File: src/rtl/cq_arb_pkg.sv
// ---------------------------------------------------------------------------
// cq_arb_pkg : requester ids, FSM encodings and helpers for cq_req_arbiter
// Rev 1.0
// ---------------------------------------------------------------------------
`default_nettype none

package cq_arb_pkg;

  localparam int c_num_req    = 3;
  localparam int c_size_width = 32;
  localparam int c_wdog_width = 16;

  typedef enum logic [1:0] {
    REQ_RTC = 2'd0,
    REQ_RRC = 2'd1,
    REQ_EE  = 2'd2
  } req_id_e;

  typedef enum logic [1:0] {
    ST_IDLE  = 2'd0,
    ST_ISSUE = 2'd1,
    ST_WAIT  = 2'd2,
    ST_RESP  = 2'd3
  } arb_state_e;

  function automatic req_id_e next_id(input req_id_e id);
    case (id)
      REQ_RTC: return REQ_RRC;
      REQ_RRC: return REQ_EE;
      default: return REQ_RTC;
    endcase
  endfunction

  function automatic req_id_e onehot_to_id(input logic [c_num_req-1:0] oh);
    if (oh[1]) return REQ_RRC;
    if (oh[2]) return REQ_EE;
    return REQ_RTC;
  endfunction

endpackage

`default_nettype wire

File: src/rtl/cq_rr_arbiter.sv
// ---------------------------------------------------------------------------
// cq_rr_arbiter : 3-way rotating-priority arbiter, search starts after i_last
// Rev 1.0
// ---------------------------------------------------------------------------
`default_nettype none

module cq_rr_arbiter
  import cq_arb_pkg::*;
(
  input  logic [c_num_req-1:0] i_req,
  input  req_id_e              i_last,
  output logic [c_num_req-1:0] o_grant
);

  req_id_e w_cand;
  logic    w_found;

  always_comb begin
    o_grant = '0;
    w_found = 1'b0;
    w_cand  = i_last;
    for (int k = 0; k < c_num_req; k++) begin
      w_cand = next_id(w_cand);
      if (!w_found && i_req[w_cand]) begin
        o_grant[w_cand] = 1'b1;
        w_found         = 1'b1;
      end
    end
  end

endmodule

`default_nettype wire

File: src/rtl/cq_req_arbiter.sv
// ---------------------------------------------------------------------------
// cq_req_arbiter : shares the CQ offset allocator among RTC/RRC/EE requesters
// Rev 1.0
// ---------------------------------------------------------------------------
`default_nettype none

module cq_req_arbiter
  import cq_arb_pkg::*;
#(
  parameter int unsigned INDEX_WIDTH    = 24,
  parameter int unsigned OFFSET_WIDTH   = 24,
  parameter int unsigned TIMEOUT_CYCLES = 255
) (
  input  logic                    clk,
  input  logic                    rst,

  input  logic                    i_rtc_req_valid,
  output logic                    o_rtc_req_ready,
  input  logic [INDEX_WIDTH-1:0]  iv_rtc_cq_index,
  input  logic [31:0]             iv_rtc_cq_size,
  output logic                    o_rtc_resp_valid,
  output logic [OFFSET_WIDTH-1:0] ov_rtc_cq_offset,

  input  logic                    i_rrc_req_valid,
  output logic                    o_rrc_req_ready,
  input  logic [INDEX_WIDTH-1:0]  iv_rrc_cq_index,
  input  logic [31:0]             iv_rrc_cq_size,
  output logic                    o_rrc_resp_valid,
  output logic [OFFSET_WIDTH-1:0] ov_rrc_cq_offset,

  input  logic                    i_ee_req_valid,
  output logic                    o_ee_req_ready,
  input  logic [INDEX_WIDTH-1:0]  iv_ee_cq_index,
  input  logic [31:0]             iv_ee_cq_size,
  output logic                    o_ee_resp_valid,
  output logic [OFFSET_WIDTH-1:0] ov_ee_cq_offset,

  input  logic                    i_cqm_init_finish,
  output logic                    o_cqm_req_valid,
  output logic [INDEX_WIDTH-1:0]  ov_cqm_cq_index,
  output logic [31:0]             ov_cqm_cq_size,
  input  logic                    i_cqm_resp_valid,
  input  logic [OFFSET_WIDTH-1:0] iv_cqm_cq_offset,

  output logic                    o_timeout_err,
  output logic                    o_busy
);

  // Last WAIT cycle before the watchdog forces a response.
  localparam logic [c_wdog_width-1:0] c_wdog_last = c_wdog_width'(TIMEOUT_CYCLES - 1);

  logic [c_num_req-1:0]    w_req_valid;
  logic [c_num_req-1:0]    w_grant;
  logic [c_num_req-1:0]    w_ready;
  logic                    w_hs;
  logic                    w_timeout;
  logic                    w_resp_pulse;
  req_id_e                 w_gid_new;
  logic [INDEX_WIDTH-1:0]  w_idx_sel;
  logic [31:0]             w_size_sel;
  arb_state_e              w_state_nxt;

  arb_state_e              r_state;
  req_id_e                 r_last;
  req_id_e                 r_gid;
  logic [INDEX_WIDTH-1:0]  r_idx;
  logic [31:0]             r_size;
  logic [OFFSET_WIDTH-1:0] r_offset;
  logic [c_wdog_width-1:0] r_wdog;
  logic                    r_err;

  assign w_req_valid = {i_ee_req_valid, i_rrc_req_valid, i_rtc_req_valid};

  cq_rr_arbiter u_rr_arbiter (
    .i_req   (w_req_valid),
    .i_last  (r_last),
    .o_grant (w_grant)
  );

  assign w_ready   = (r_state == ST_IDLE && i_cqm_init_finish) ? w_grant : '0;
  assign w_hs      = |(w_ready & w_req_valid);
  assign w_gid_new = onehot_to_id(w_grant);

  always_comb begin
    w_idx_sel  = iv_rtc_cq_index;
    w_size_sel = iv_rtc_cq_size;
    case (w_gid_new)
      REQ_RRC: begin
        w_idx_sel  = iv_rrc_cq_index;
        w_size_sel = iv_rrc_cq_size;
      end
      REQ_EE: begin
        w_idx_sel  = iv_ee_cq_index;
        w_size_sel = iv_ee_cq_size;
      end
      default: ;
    endcase
  end

  always_comb begin
    w_state_nxt = r_state;
    w_timeout   = 1'b0;
    case (r_state)
      ST_IDLE:  if (w_hs) w_state_nxt = ST_ISSUE;
      ST_ISSUE: w_state_nxt = ST_WAIT;
      ST_WAIT: begin
        // A response in the expiry cycle beats the watchdog.
        if (i_cqm_resp_valid) begin
          w_state_nxt = ST_RESP;
        end else if (r_wdog == c_wdog_last) begin
          w_state_nxt = ST_RESP;
          w_timeout   = 1'b1;
        end
      end
      ST_RESP:  w_state_nxt = ST_IDLE;
      default:  w_state_nxt = ST_IDLE;
    endcase
  end

  always_ff @(posedge clk) begin
    if (rst) begin
      r_state  <= ST_IDLE;
      r_last   <= REQ_EE;
      r_gid    <= REQ_RTC;
      r_idx    <= '0;
      r_size   <= '0;
      r_offset <= '0;
      r_wdog   <= '0;
      r_err    <= 1'b0;
    end else begin
      r_state <= w_state_nxt;
      if (w_hs) begin
        r_gid  <= w_gid_new;
        r_last <= w_gid_new;
        r_idx  <= w_idx_sel;
        r_size <= w_size_sel;
      end
      if (r_state == ST_ISSUE) begin
        r_wdog <= '0;
      end
      if (r_state == ST_WAIT) begin
        if (i_cqm_resp_valid) begin
          r_offset <= iv_cqm_cq_offset;
        end else if (w_timeout) begin
          r_offset <= '0;
          r_err    <= 1'b1;
        end else begin
          r_wdog <= r_wdog + 1'b1;
        end
      end
    end
  end

  assign w_resp_pulse = (r_state == ST_RESP);

  assign o_rtc_req_ready  = w_ready[REQ_RTC];
  assign o_rrc_req_ready  = w_ready[REQ_RRC];
  assign o_ee_req_ready   = w_ready[REQ_EE];

  assign o_rtc_resp_valid = w_resp_pulse && (r_gid == REQ_RTC);
  assign o_rrc_resp_valid = w_resp_pulse && (r_gid == REQ_RRC);
  assign o_ee_resp_valid  = w_resp_pulse && (r_gid == REQ_EE);

  assign ov_rtc_cq_offset = o_rtc_resp_valid ? r_offset : '0;
  assign ov_rrc_cq_offset = o_rrc_resp_valid ? r_offset : '0;
  assign ov_ee_cq_offset  = o_ee_resp_valid  ? r_offset : '0;

  assign o_cqm_req_valid  = (r_state == ST_ISSUE);
  assign ov_cqm_cq_index  = r_idx;
  assign ov_cqm_cq_size   = r_size;
  assign o_timeout_err    = r_err;
  assign o_busy           = (r_state != ST_IDLE);

endmodule

`default_nettype wire
File: config.mk
export PLATFORM = ihp-sg13g2
export DESIGN_NAME = cq_req_arbiter
export DESIGN_NICKNAME = d
export VERILOG_FILES = /design/src/rtl/cq_arb_pkg.sv /design/src/rtl/cq_rr_arbiter.sv /design/src/rtl/cq_req_arbiter.sv
export SDC_FILE = /design/constraint.sdc
export NUM_CORES = 1
export LEC_CHECK = 0
export ABC_AREA = 0
export ABC_CLOCK_PERIOD_IN_PS = 1200
export BUFFER_PORTS_ARGS = -buffer_cell sg13g2_buf_2
export CORE_ASPECT_RATIO = 1.1
export CORE_MARGIN = 20
export CORE_UTILIZATION = 42
export DETAILED_ROUTE_END_ITERATION = 16
export PLACE_DENSITY = 0.71
export SYNTH_ARGS = -nofsm -noshare
export SYNTH_HDL_FRONTEND = slang
export SYNTH_SLANG_ARGS = --single-unit
File: constraint.sdc
create_clock -name clk -period 1.2 [get_ports clk]
set_input_delay 0.18 -clock clk [delete_from_list [all_inputs] [get_ports clk]]
set_output_delay 0.18 -clock clk [all_outputs]
set_load 0.1 [all_outputs]
==> results of run 1 <==
==> cell families (layout without fill, tap and decap cells) <==
| logic type | Yosys count | after routing | synth area share [%] |
|---|---|---|---|
| compound gates | 227 | 227 | 22.70 |
| simple gates | 214 | 214 | 18.20 |
| buf+inv | 135 | 610 | 12.85 |
| flops | 102 | 102 | 45.43 |
| mux | 3 | 3 | 0.4949 |
| xor+xnor | 2 | 2 | 0.2639 |
| other cells | 1 | 102 | 0.06599 |
==> repair_timing <==
item,CTS,global route
pin swaps,21,104
resized for setup,129,115
gates cloned,0,0
setup buffers,25,34
setup endpoints to repair,99,170
==> through the flow <==
stage	setup TNS (ps)	hold slack [ps]	util, %	total power, mW
2_1_floorplan	-906.0	275.6	-	6.501
3_3_place_gp	-12.55	281.3	69.69	7.134
4_1_cts	-9212	24.38	76.41	10.39
6_report	-13270	44.70	80.46	10.63
5_1_grt	-21850	25.43	80.46	10.95
3_5_place_dp	-2486	292.2	69.72	7.176
==> sequential cells by signal, summed over array words and instances, names as in the netlist <==
name and cells:
ov_cqm_cq_size 32, ov_cqm_cq_index 24, r_offset 24, r_wdog 16
r_last 2, r_state 2, o_timeout_err 1, r_gid 1
==> routing by layer <==
layer / vias to the layer above / GRT usage (%) / routed length [um]
Metal2: 3253 / 30.89 / 21320
Metal4: 5 / 0.7019 / 1921
Metal5: - / 0 / 30
Metal1: 3543 / - / -
Metal3: 260 / 18.44 / 16240
==> power by group through the flow <==
stage,combinational [mW],sequential (mW),clock (mW)
global placement,2.09,5.05,0
finish,2.54,5.02,3.07
floorplan,0.765,5.74,0
CTS,2.27,5.02,3.10
global route,2.67,5.04,3.25
detailed placement,2.12,5.05,0
==> cell usage after synthesis <==
library cell | instances | area, um^2
dfrbpq_1 | 102 | 4997
and2_1 | 79 | 716.7
inv_1 | 68 | 370.1
a21oi_1 | 67 | 607.8
a22oi_1 | 59 | 640.1
a221oi_1 | 56 | 812.9
o21ai_1 | 38 | 344.7
nand2_1 | 36 | 261.3
nand2b_1 | 31 | 281.2
buf_2 | 19 | 172.4
buf_4 | 18 | 261.3
buf_1 | 14 | 101.6
nand3_1 | 12 | 108.9
buf_8 | 10 | 235.9
nand3b_1 | 7 | 88.91
nor2_1 | 7 | 50.80
nor3_1 | 7 | 63.50
or2_1 | 7 | 63.50
a21o_1 | 6 | 76.20
buf_16 | 6 | 272.2
nor2b_1 | 5 | 45.36
nor3_2 | 5 | 81.65
nor4_1 | 4 | 43.55
mux2_1 | 3 | 54.43
nand4_1 | 3 | 32.66
nor4_2 | 3 | 65.32
nor2_2 | 2 | 21.77
a21oi_2 | 1 | 14.52
and3_1 | 1 | 12.70
nand2_2 | 1 | 10.89
nand2b_2 | 1 | 14.52
nor2b_2 | 1 | 12.70
or2_2 | 1 | 10.89
or4_1 | 1 | 14.52
tiehi | 1 | 7.258
xnor2_1 | 1 | 14.52
xor2_1 | 1 | 14.52
==> critical path, delay by kind of cell, from the launching register on <==
kind | cells | cell delay [ps]
buffers and inverters | 3 | 350
flip-flops | 1 | 190
AND/OR/NAND/NOR | 3 | 340
==> worst max-delay path by stage <==
stage | from | endpoint | slack (ps) | cells past startpoint
after detailed placement | i_rrc_req_valid | ov_cqm_cq_size[0] | -190 | 9
after global placement | i_rrc_req_valid | ov_cqm_cq_size[31] | -7 | 8
final | r_state[1] | ov_rrc_cq_offset[15] | -160 | 6
after CTS | r_state[1] | ov_rrc_cq_offset[21] | -170 | 6
after global routing | r_state[0] | ov_rrc_cq_offset[22] | -240 | 6
after floorplan | r_state[1] | ov_ee_cq_offset[10] | -20 | 5
==> area by class of cell <==
type	count	share of cell area, %
repair buffers	515	42.10
flip-flops and latches	102	24.34
multi-input cells	446	24.24
clock buffers	17	3.634
tie cells	102	3.590
inverters	68	1.830
clock inverters	10	0.2640
==> run summary, run 1 <==
footprint of the multi-input gates: 4999 um^2
kind of critical path: flop to output pin
Startpoint Class: flop
fill cell count: 919
crit end category: output pin
worst reg-to-reg path cell count: 10
CP peak stage delay: 190 ps
Fin. Hold Viols: 0
max-fanout violation count: 1
internal power: 7.948 mW
crit-path cells: nand2_2, nor3_2, buf_2, buf_8, and2_2, buf_16
crit path time final: 1364 ps
Hold WC Path Type: input pin to flop
endpoint of the worst-slack reg-to-reg timing path: ov_cqm_cq_size[9]
Setup Viol. Count Final: 135
global-route usage over all layers: 12.21%
max frequency: 733.1 MHz
Worst EP arrival: 1180 ps
Ys Warns: 1
Final Cell Area: 20620 um^2
share of cells above drive strength 1: 48.97%
sequential share of the synthesized area: 45.43%
# Taps: 0
TritonCTS Buffers: 17
nets: 1451
CP max FO: 8
Mapped Cells: 684
Layout area overhead: 87.43%
DRC: 0
number of synthesized register bits: 102
run status: complete, but fails checks
# H-tree levels: 4
setup ws final: -164.0 ps
Post-DP HPWL: 30.80 mm
clk buf depth: 2
hold depth: 3
detailed-route wire length: 39.51 mm
slowest CP cell: dfrbpq_2
diodes inserted: 0
Root Driver: buf_8
initial antenna violation count: 0
CTS Sinks: 102
IO Pins: 336
Max Slew Vio Count: 0
max cap viols: 0
via count: 7061
dpl ws: -186.1 ps
worst skew pair latency: 300 ps
DP Cell Count: 1179
clock slew at reported path FFs: 30 ps
relative slew slack: 90.66%
Mapped Avg Cell Area: 16.08 um^2
Min-Delay Startpoint: iv_cqm_cq_offset[20]
Max rail drop VDD: 8.833 mV
Synth cell types: 37
Switching Power: 2.684 mW
largest net degree at the start of global routing: 17
CTS tree: built
Routed Antenna Nets: 0
Hold EP: r_offset[20]
drt initial violations: 476
Initial Util: 42.93%
grt ovf: 0
Die Wd: 194.3 um
worst clock skew: 5.542 ps
leakage power: 603.6 nW
FF+latch area: 5019 um^2
commonest cells after routing, fill and taps aside: 289 x buf_2, 104 x buf_16, 102 x tiehi
Hold Buf Count CTS: 0
DIE AREA: 40750 um^2
combinational share of power: 23.9%
failing checks: fanout limit, setup timing
final std cells w/o fill: 1260
commonest non-fill, non-tap cell in the layout: buf_2
port bufs: 335
synthesized area: 11000 um^2
reg2reg setup slack: -130 ps
Vias/cell: 5.604
FF-to-FF Start: r_state[1]
power share of the sequential group: 47.2%
Cell Rows: 44
final cycle utilization of the critical path: 113.7%
vias in the first global route: 7053
core area: 25630 um^2
Placer Congestion: 0.6467
Vert. Die Dim: 209.7 um
global-route wire length before repair: 55.04 mm
TritonRoute pass-1 iters: 4
clock power share: 28.9%
Power Density: 515.7 nW/um^2
Worst Tran Pin Value: 234.1 ps
required time of the critical path: 1020 ps
RSZ-0062 raised after global routing: true
Routed WL per cell: 31.36 um
Net Sw Frac: 25.24%
area post-placement: 17870 um^2
Note: power is estimated with default switching activity, not from simulation.
==> run 2, diff against run 1 <==
- CORE_UTILIZATION: 42 -> 48
- PLACE_DENSITY: 0.71 -> 0.8
==> run 2 against run 1 <==
Net effect:
- the flow still finishes with violations (fanout limit, setup timing)
- sequential power hardly changed
- clock skew hardly changed
- power is 1.8% higher
- sequential share of layout area hardly changed
- flip-flop and latch count stayed put
- combinational power is 3% higher
- global-route usage is 2.9 points higher
- cell area hardly changed
- die area is 10% lower
- largest cell class unchanged
==> run summary, run 2 (same netlist as run 1, synthesis figures left out) <==
run status: complete, but fails checks (unchanged)
failing checks: fanout limit, setup timing (unchanged)
max frequency: 714.7 MHz (was 733.1 MHz)
CTS Sinks: 102 (unchanged)
Placer Congestion: 0.6503 (was 0.6467)
grt ovf: 0 (unchanged)
DP Cell Count: 1180 (was 1179)
TritonRoute pass-1 iters: 4 (unchanged)
largest net degree at the start of global routing: 17 (unchanged)
diodes inserted: 0 (unchanged)
Fin. Hold Viols: 0 (unchanged)
Root Driver: buf_8 (unchanged)
via count: 8529 (was 7061)
share of cells above drive strength 1: 46.17% (was 48.97%)
reg2reg setup slack: -190 ps (was -130 ps)
internal power: 7.939 mW (was 7.948 mW)
Max rail drop VDD: 7.919 mV (was 8.833 mV)
worst skew pair latency: 300 ps (about the same)
max-fanout violation count: 1 (unchanged)
final setup TNS: -18330 ps (was -13270 ps)
relative slew slack: 89.46% (was 90.66%)
commonest cells after routing, fill and taps aside: 279 x buf_2, 111 x buf_16, 102 x tiehi (was 289 x buf_2, 104 x buf_16, 102 x tiehi)
Worst Tran Pin Value: 264.3 ps (was 234.1 ps)
Die Wd: 184.3 um (was 194.3 um)
clk buf depth: 2 (unchanged)
core area: 22320 um^2 (was 25630 um^2)
Routed Antenna Nets: 0 (unchanged)
Largest register FFs: 32 (unchanged)
IO Pins: 336 (unchanged)
drt initial violations: 1074 (was 476)
Hold EP: r_offset[2] (was r_offset[20])
final std cells w/o fill: 1265 (was 1260)
commonest non-fill, non-tap cell in the layout: buf_2 (unchanged)
Final Cell Area: 20640 um^2 (was 20620 um^2)
port bufs: 335 (unchanged)
max cap viols: 0 (unchanged)
nets: 1456 (was 1451)
Initial Util: 49.29% (was 42.93%)
Layout area overhead: 87.60% (was 87.43%)
initial antenna violation count: 0 (unchanged)
final core occ: 92.47% (was 80.46%)
kind of critical path: flop to output pin (unchanged)
Vias/cell: 6.742 (was 5.604)
detailed-route wire length: 50.01 mm (was 39.51 mm)
CTS tree: built (unchanged)
required time of the critical path: 1020 ps (about the same)
FF-to-FF Start: r_state[1] (unchanged)
# H-tree levels: 4 (unchanged)
final cycle utilization of the critical path: 116.6% (was 113.7%)
CP max FO: 4 (was 8)
worst clock skew: 5.281 ps (was 5.542 ps)
Startpoint Class: flop (unchanged)
Max Slew Vio Count: 0 (unchanged)
Min-Delay Startpoint: iv_cqm_cq_offset[2] (was iv_cqm_cq_offset[20])
DRC: 0 (unchanged)
# Taps: 0 (unchanged)
area post-placement: 17900 um^2 (was 17870 um^2)
Worst EP arrival: 1220 ps (was 1180 ps)
DIE AREA: 36640 um^2 (was 40750 um^2)
endpoint of the worst-slack reg-to-reg timing path: ov_cqm_cq_size[20] (was ov_cqm_cq_size[9])
clock slew at reported path FFs: 30 ps (about the same)
Hold WC Path Type: input pin to flop (unchanged)
hold depth: 3 (unchanged)
global-route usage over all layers: 15.13% (was 12.21%)
Switching Power: 2.880 mW (was 2.684 mW)
Vert. Die Dim: 198.8 um (was 209.7 um)
leakage power: 439.0 nW (was 603.6 nW)
power share of the sequential group: 46.6% (was 47.2%)
Power Density: 524.3 nW/um^2 (was 515.7 nW/um^2)
crit end category: output pin (unchanged)
worst reg-to-reg path cell count: 9 (was 10)
Cell Rows: 41 (was 44)
Routed WL per cell: 39.53 um (was 31.36 um)
Setup Viol. Count Final: 157 (was 135)
global-route wire length before repair: 60.08 mm (was 55.04 mm)
Post-DP HPWL: 31.32 mm (was 30.80 mm)
crit path time final: 1399 ps (was 1364 ps)
vias in the first global route: 7276 (was 7053)
Net Sw Frac: 26.62% (was 25.24%)
TritonCTS Buffers: 17 (unchanged)
combinational share of power: 24.2% (was 23.9%)
dpl ws: -136.6 ps (was -186.1 ps)
RSZ-0062 raised after global routing: true (unchanged)
setup ws final: -199.1 ps (was -164.0 ps)
clock power share: 29.2% (was 28.9%)
## run 2: cell count changes in the layout (fill, tap and decap cells not counted), moves of 2 or more
cell,before,now
buf_8,64,56
a21oi_1,25,55
buf_1,70,82
and2_2,71,76
buf_2,289,279
nor4_2,6,4
buf_16,104,111
nor4_1,1,3
buf_4,5,9
a21oi_2,43,13
and2_1,8,3
## run 2: worst max-delay path by stage
stage / endpoint / from / slack, ps / cells past startpoint
2_1_floorplan: ov_ee_cq_offset[10] / r_state[1] / -20 / 5
4_1_cts: ov_rtc_cq_offset[14] / r_state[1] / -150 / 7
3_3_place_gp: ov_cqm_cq_index[6] / i_rtc_req_valid / 30 / 8
3_5_place_dp: ov_cqm_cq_size[18] / i_rrc_req_valid / -140 / 9
6_report: ov_ee_cq_offset[0] / r_state[0] / -200 / 6
5_1_grt: ov_ee_cq_offset[0] / r_state[1] / -270 / 6
## run 2: power groups by stage
stage               Clock [mW]  Sequential (mW)  Combinational (mW)
finish                    3.15             5.05                2.62
floorplan                    0             5.74               0.765
global route              3.26             5.06                2.71
CTS                       3.07             5.02                2.22
global placement             0             5.04                2.03
detailed placement           0             5.06                2.07
## run 2: timing repair
action                                  CTS  global route
setup buffers                            30            36
endpoints found under the setup margin  110           174
hold buffers                              0             0
pin swaps                                22            74
hold endpoints to repair                  0             0
resized for setup                       115           115
## run 2: final cells by class
cell class	instances	area [um^2]
Inverter	68	375.6
Timing Repair Buffer	520	8863
Fill cell	446	1680
Clock inverter	10	54.43
Multi-Input combinational cell	446	4834
Sequential cell	102	5020
Clock buffer	17	749.3
Tie cell	102	740.3
## run 2: metal layers
layer / vias up / wire length, um / global-route usage [%] / part of all wire (%)
Metal5: - / 65 / 0 / 0.13
Metal4: 20 / 6553 / 1.608 / 13
Metal3: 834 / 18740 / 20.62 / 37
Metal2: 4117 / 24650 / 40.93 / 49
Metal1: 3558 / - / - / -
## run 2: metrics by stage
| stage | power (mW) | hold slack (ps) |
|---|---|---|
| after floorplan | 6.501 | 275.6 |
| after global placement | 7.077 | 280.1 |
| after detailed placement | 7.127 | 288.1 |
| after CTS | 10.31 | 29.71 |
| after global routing | 11.04 | 25.59 |
| final | 10.82 | 49.71 |
## run 2: worst max-delay path, cell delays in order (launching register included)
cell and delay [ps]:
dfrbpq_2 210, nand2_2 100, nor3_2 160, buf_8 140, buf_8 80, and2_2 130
buf_16 100
==> run 3, diff against run 2 <==
- CORE_UTILIZATION: 48 -> 49
- CTS_BUF_LIST: unset -> sg13g2_buf_2 sg13g2_buf_4 sg13g2_buf_8
- PLACE_DENSITY: 0.8 -> 0.82
==> run 3 against run 2 <==
Net effect:
- combinational power is 6% higher
- maximum frequency is 6.7% lower
- sequential share of layout area hardly changed
- critical endpoint is now ov_cqm_cq_index[3]
- register-to-register slack worse by 110 ps
- first-iteration DRC count is 18% higher
- clock power is 35% lower
- largest power group unchanged
- the flow still finishes with violations (fanout limit, setup timing)
- hold slack better by 67 ps
- clock-buffer cell count stayed put
- routed wire length is 12% higher
==> run summary, run 3 (same netlist as run 1, synthesis figures left out) <==
hold depth: 3 (unchanged)
Root Driver: buf_8 (unchanged)
Metal4 wire len: 9.962 mm (was 6.553 mm)
Metal2 usage: 40.82% (was 40.93%)
global-route usage over all layers: 14.88% (was 15.13%)
crit end category: flop (was output pin)
CTS tree: built (unchanged)
Setup Viol. Count Final: 173 (was 157)
# Taps: 0 (unchanged)
Placer Congestion: 0.6496 (was 0.6503)
final core occ: 95.83% (was 92.47%)
Worst Tran Pin Value: 255.1 ps (was 264.3 ps)
Routed WL per cell: 43.99 um (was 39.53 um)
final std cells w/o fill: 1274 (was 1265)
Layout area overhead: 87.78% (was 87.60%)
DP Cell Count: 1168 (was 1180)
Post-DP HPWL: 32.28 mm (was 31.32 mm)
Hold Buf Count CTS: 0 (unchanged)
max-fanout violation count: 1 (unchanged)
commonest cells after routing, fill and taps aside: 284 x buf_2, 102 x tiehi, 101 x buf_16 (was 279 x buf_2, 111 x buf_16, 102 x tiehi)
worst reg-to-reg path cell count: 10 (was 9)
clock slew at reported path FFs: 40 ps (was 30 ps)
max frequency: 666.6 MHz (was 714.7 MHz)
CP peak stage delay: 240 ps (was 210 ps)
setup ws final: -300.2 ps (was -199.1 ps)
commonest non-fill, non-tap cell in the layout: buf_2 (unchanged)
Final Cell Area: 20660 um^2 (was 20640 um^2)
# H-tree levels: 4 (unchanged)
DRC: 0 (unchanged)
relative slew slack: 89.83% (was 89.46%)
Largest register FFs: 32 (unchanged)
share of cells above drive strength 1: 49.37% (was 46.17%)
nets: 1465 (was 1456)
Metal3 layer usage reported by global route: 20.48% (was 20.62%)
RSZ-0062 raised after global routing: true (unchanged)
IO Pins: 336 (unchanged)
clk buf depth: 2 (unchanged)
required time of the critical path: 1250 ps (was 1020 ps)
Max rail drop VDD: 7.521 mV (was 7.919 mV)
area post-placement: 17900 um^2 (about the same)
core area: 21560 um^2 (was 22320 um^2)
initial antenna violation count: 0 (unchanged)
Metal4 Use GR: 0.7218% (was 1.608%)
port bufs: 335 (unchanged)
Die Wd: 182.9 um (was 184.3 um)
Max Slew Vio Count: 0 (unchanged)
final cycle utilization of the critical path: 125.0% (was 116.6%)
Metal3 wire length: 20.27 mm (was 18.74 mm)
total power: 9.874 mW (was 10.82 mW)
Cell Rows: 40 (was 41)
Routed Antenna Nets: 0 (unchanged)
Hold WC Path Type: input pin to flop (unchanged)
Worst EP arrival: 1550 ps (was 1220 ps)
failing checks: fanout limit, setup timing (unchanged)
global-route wire length before repair: 58.82 mm (was 60.08 mm)
largest net degree at the start of global routing: 17 (unchanged)
slowest CP cell: dfrbpq_2 (unchanged)
Startpoint Class: flop (unchanged)
crit-path cells: buf_2, buf_2, nand2_2, a21o_1, o21ai_1, buf_8, buf_16, buf_16, a21oi_2, a221oi_1 (was nand2_2, nor3_2, buf_8, buf_8, and2_2, buf_16)
CTS Sinks: 102 (unchanged)
leakage power: 408.3 nW (was 439.0 nW)
Power Density: 478.0 nW/um^2 (was 524.3 nW/um^2)
GR peak layer: Metal2 (unchanged)
worst skew pair latency: 240 ps (was 300 ps)
kind of critical path: flop to flop (was flop to output pin)
Fin. Hold Viols: 0 (unchanged)
CP max FO: 7 (was 4)
worst clock skew: 10.04 ps (was 5.281 ps)
via count: 9247 (was 8529)
max cap viols: 0 (unchanged)
fill cell count: 284 (was 446)
Initial Util: 51.04% (was 49.29%)
TritonCTS Buffers: 17 (unchanged)
TritonRoute pass-1 iters: 5 (was 4)
DIE AREA: 36050 um^2 (was 36640 um^2)
Vias/cell: 7.258 (was 6.742)
crit path time final: 1500 ps (was 1399 ps)
wire length on Metal2: 25.55 mm (was 24.65 mm)
final setup TNS: -22100 ps (was -18330 ps)
diodes inserted: 0 (unchanged)
Vert. Die Dim: 197.1 um (was 198.8 um)
run status: complete, but fails checks (unchanged)
grt ovf: 0 (unchanged)
detailed-route wire length: 56.04 mm (was 50.01 mm)
drt initial violations: 1262 (was 1074)
vias in the first global route: 7076 (was 7276)
## run 3: changes by cell type in the layout (fill, tap and decap cells not counted), moves of 2 or more
cell | before | now
buf_1 | 82 | 91
a21oi_2 | 13 | 57
buf_16 | 111 | 101
a21oi_1 | 55 | 11
buf_2 | 279 | 284
nand2_1 | 30 | 32
nand2_2 | 7 | 5
buf_8 | 56 | 62
## run 3: final timing paths
kind | endpoint | slack, ps | from
setup / recovery | ov_cqm_cq_index[3] | -300 | r_last[0]
hold / removal | r_offset[16] | 120 | iv_cqm_cq_offset[16]
setup reg to reg | ov_cqm_cq_index[3] | -300 | r_last[0]
hold reg to reg | ov_cqm_cq_size[11] | 320 | ov_cqm_cq_size[11]
## run 3: worst max-delay path, delay by kind of cell (launching register included)
kind	cells	cell delay [ps]
buffers and inverters	5	510
DFF	1	240
and+or+nand+nor	1	50
AOI/OAI and AO/OA	4	520
## run 3: per-layer routing
layer	vias up	share of wire, %
Metal1	3572	-
Metal4	50	18
Metal2	4398	46
Metal5	-	0.48
Metal3	1227	36
## run 3: area by class of cell
type	count	area, um^2	share of cell area [%]
multi-input combinational	446	5062	24.51
sequential	102	5022	24.31
timing repair buffer	529	8996	43.55
inverter	68	381.0	1.845
tie	102	740.3	3.584
clock inverter	10	54.43	0.2635
clock buffer	17	401.0	1.941
## run 3: where the power goes
group	internal (mW)	switching, mW
Combinational	1.03	1.74
Clock	1.06	0.989
Sequential	4.92	0.136
Total	7.01	2.87
## run 3: timing repair
action                                  in CTS  in global routing
gates resized for setup                     88                174
pin swaps                                   17                139
endpoints found under the setup margin      92                170
setup buffers                               16                 67
## run 3: metrics by stage
| step | setup slack (ps) | hold WS, ps |
|---|---|---|
| 2_1_floorplan | -16.84 | 275.6 |
| 3_3_place_gp | -6.220 | 282.1 |
| 3_5_place_dp | -86.75 | 287.6 |
| 4_1_cts | -120.0 | 94.35 |
| 5_1_grt | -354.0 | 95.46 |
| 6_report | -300.2 | 116.7 |
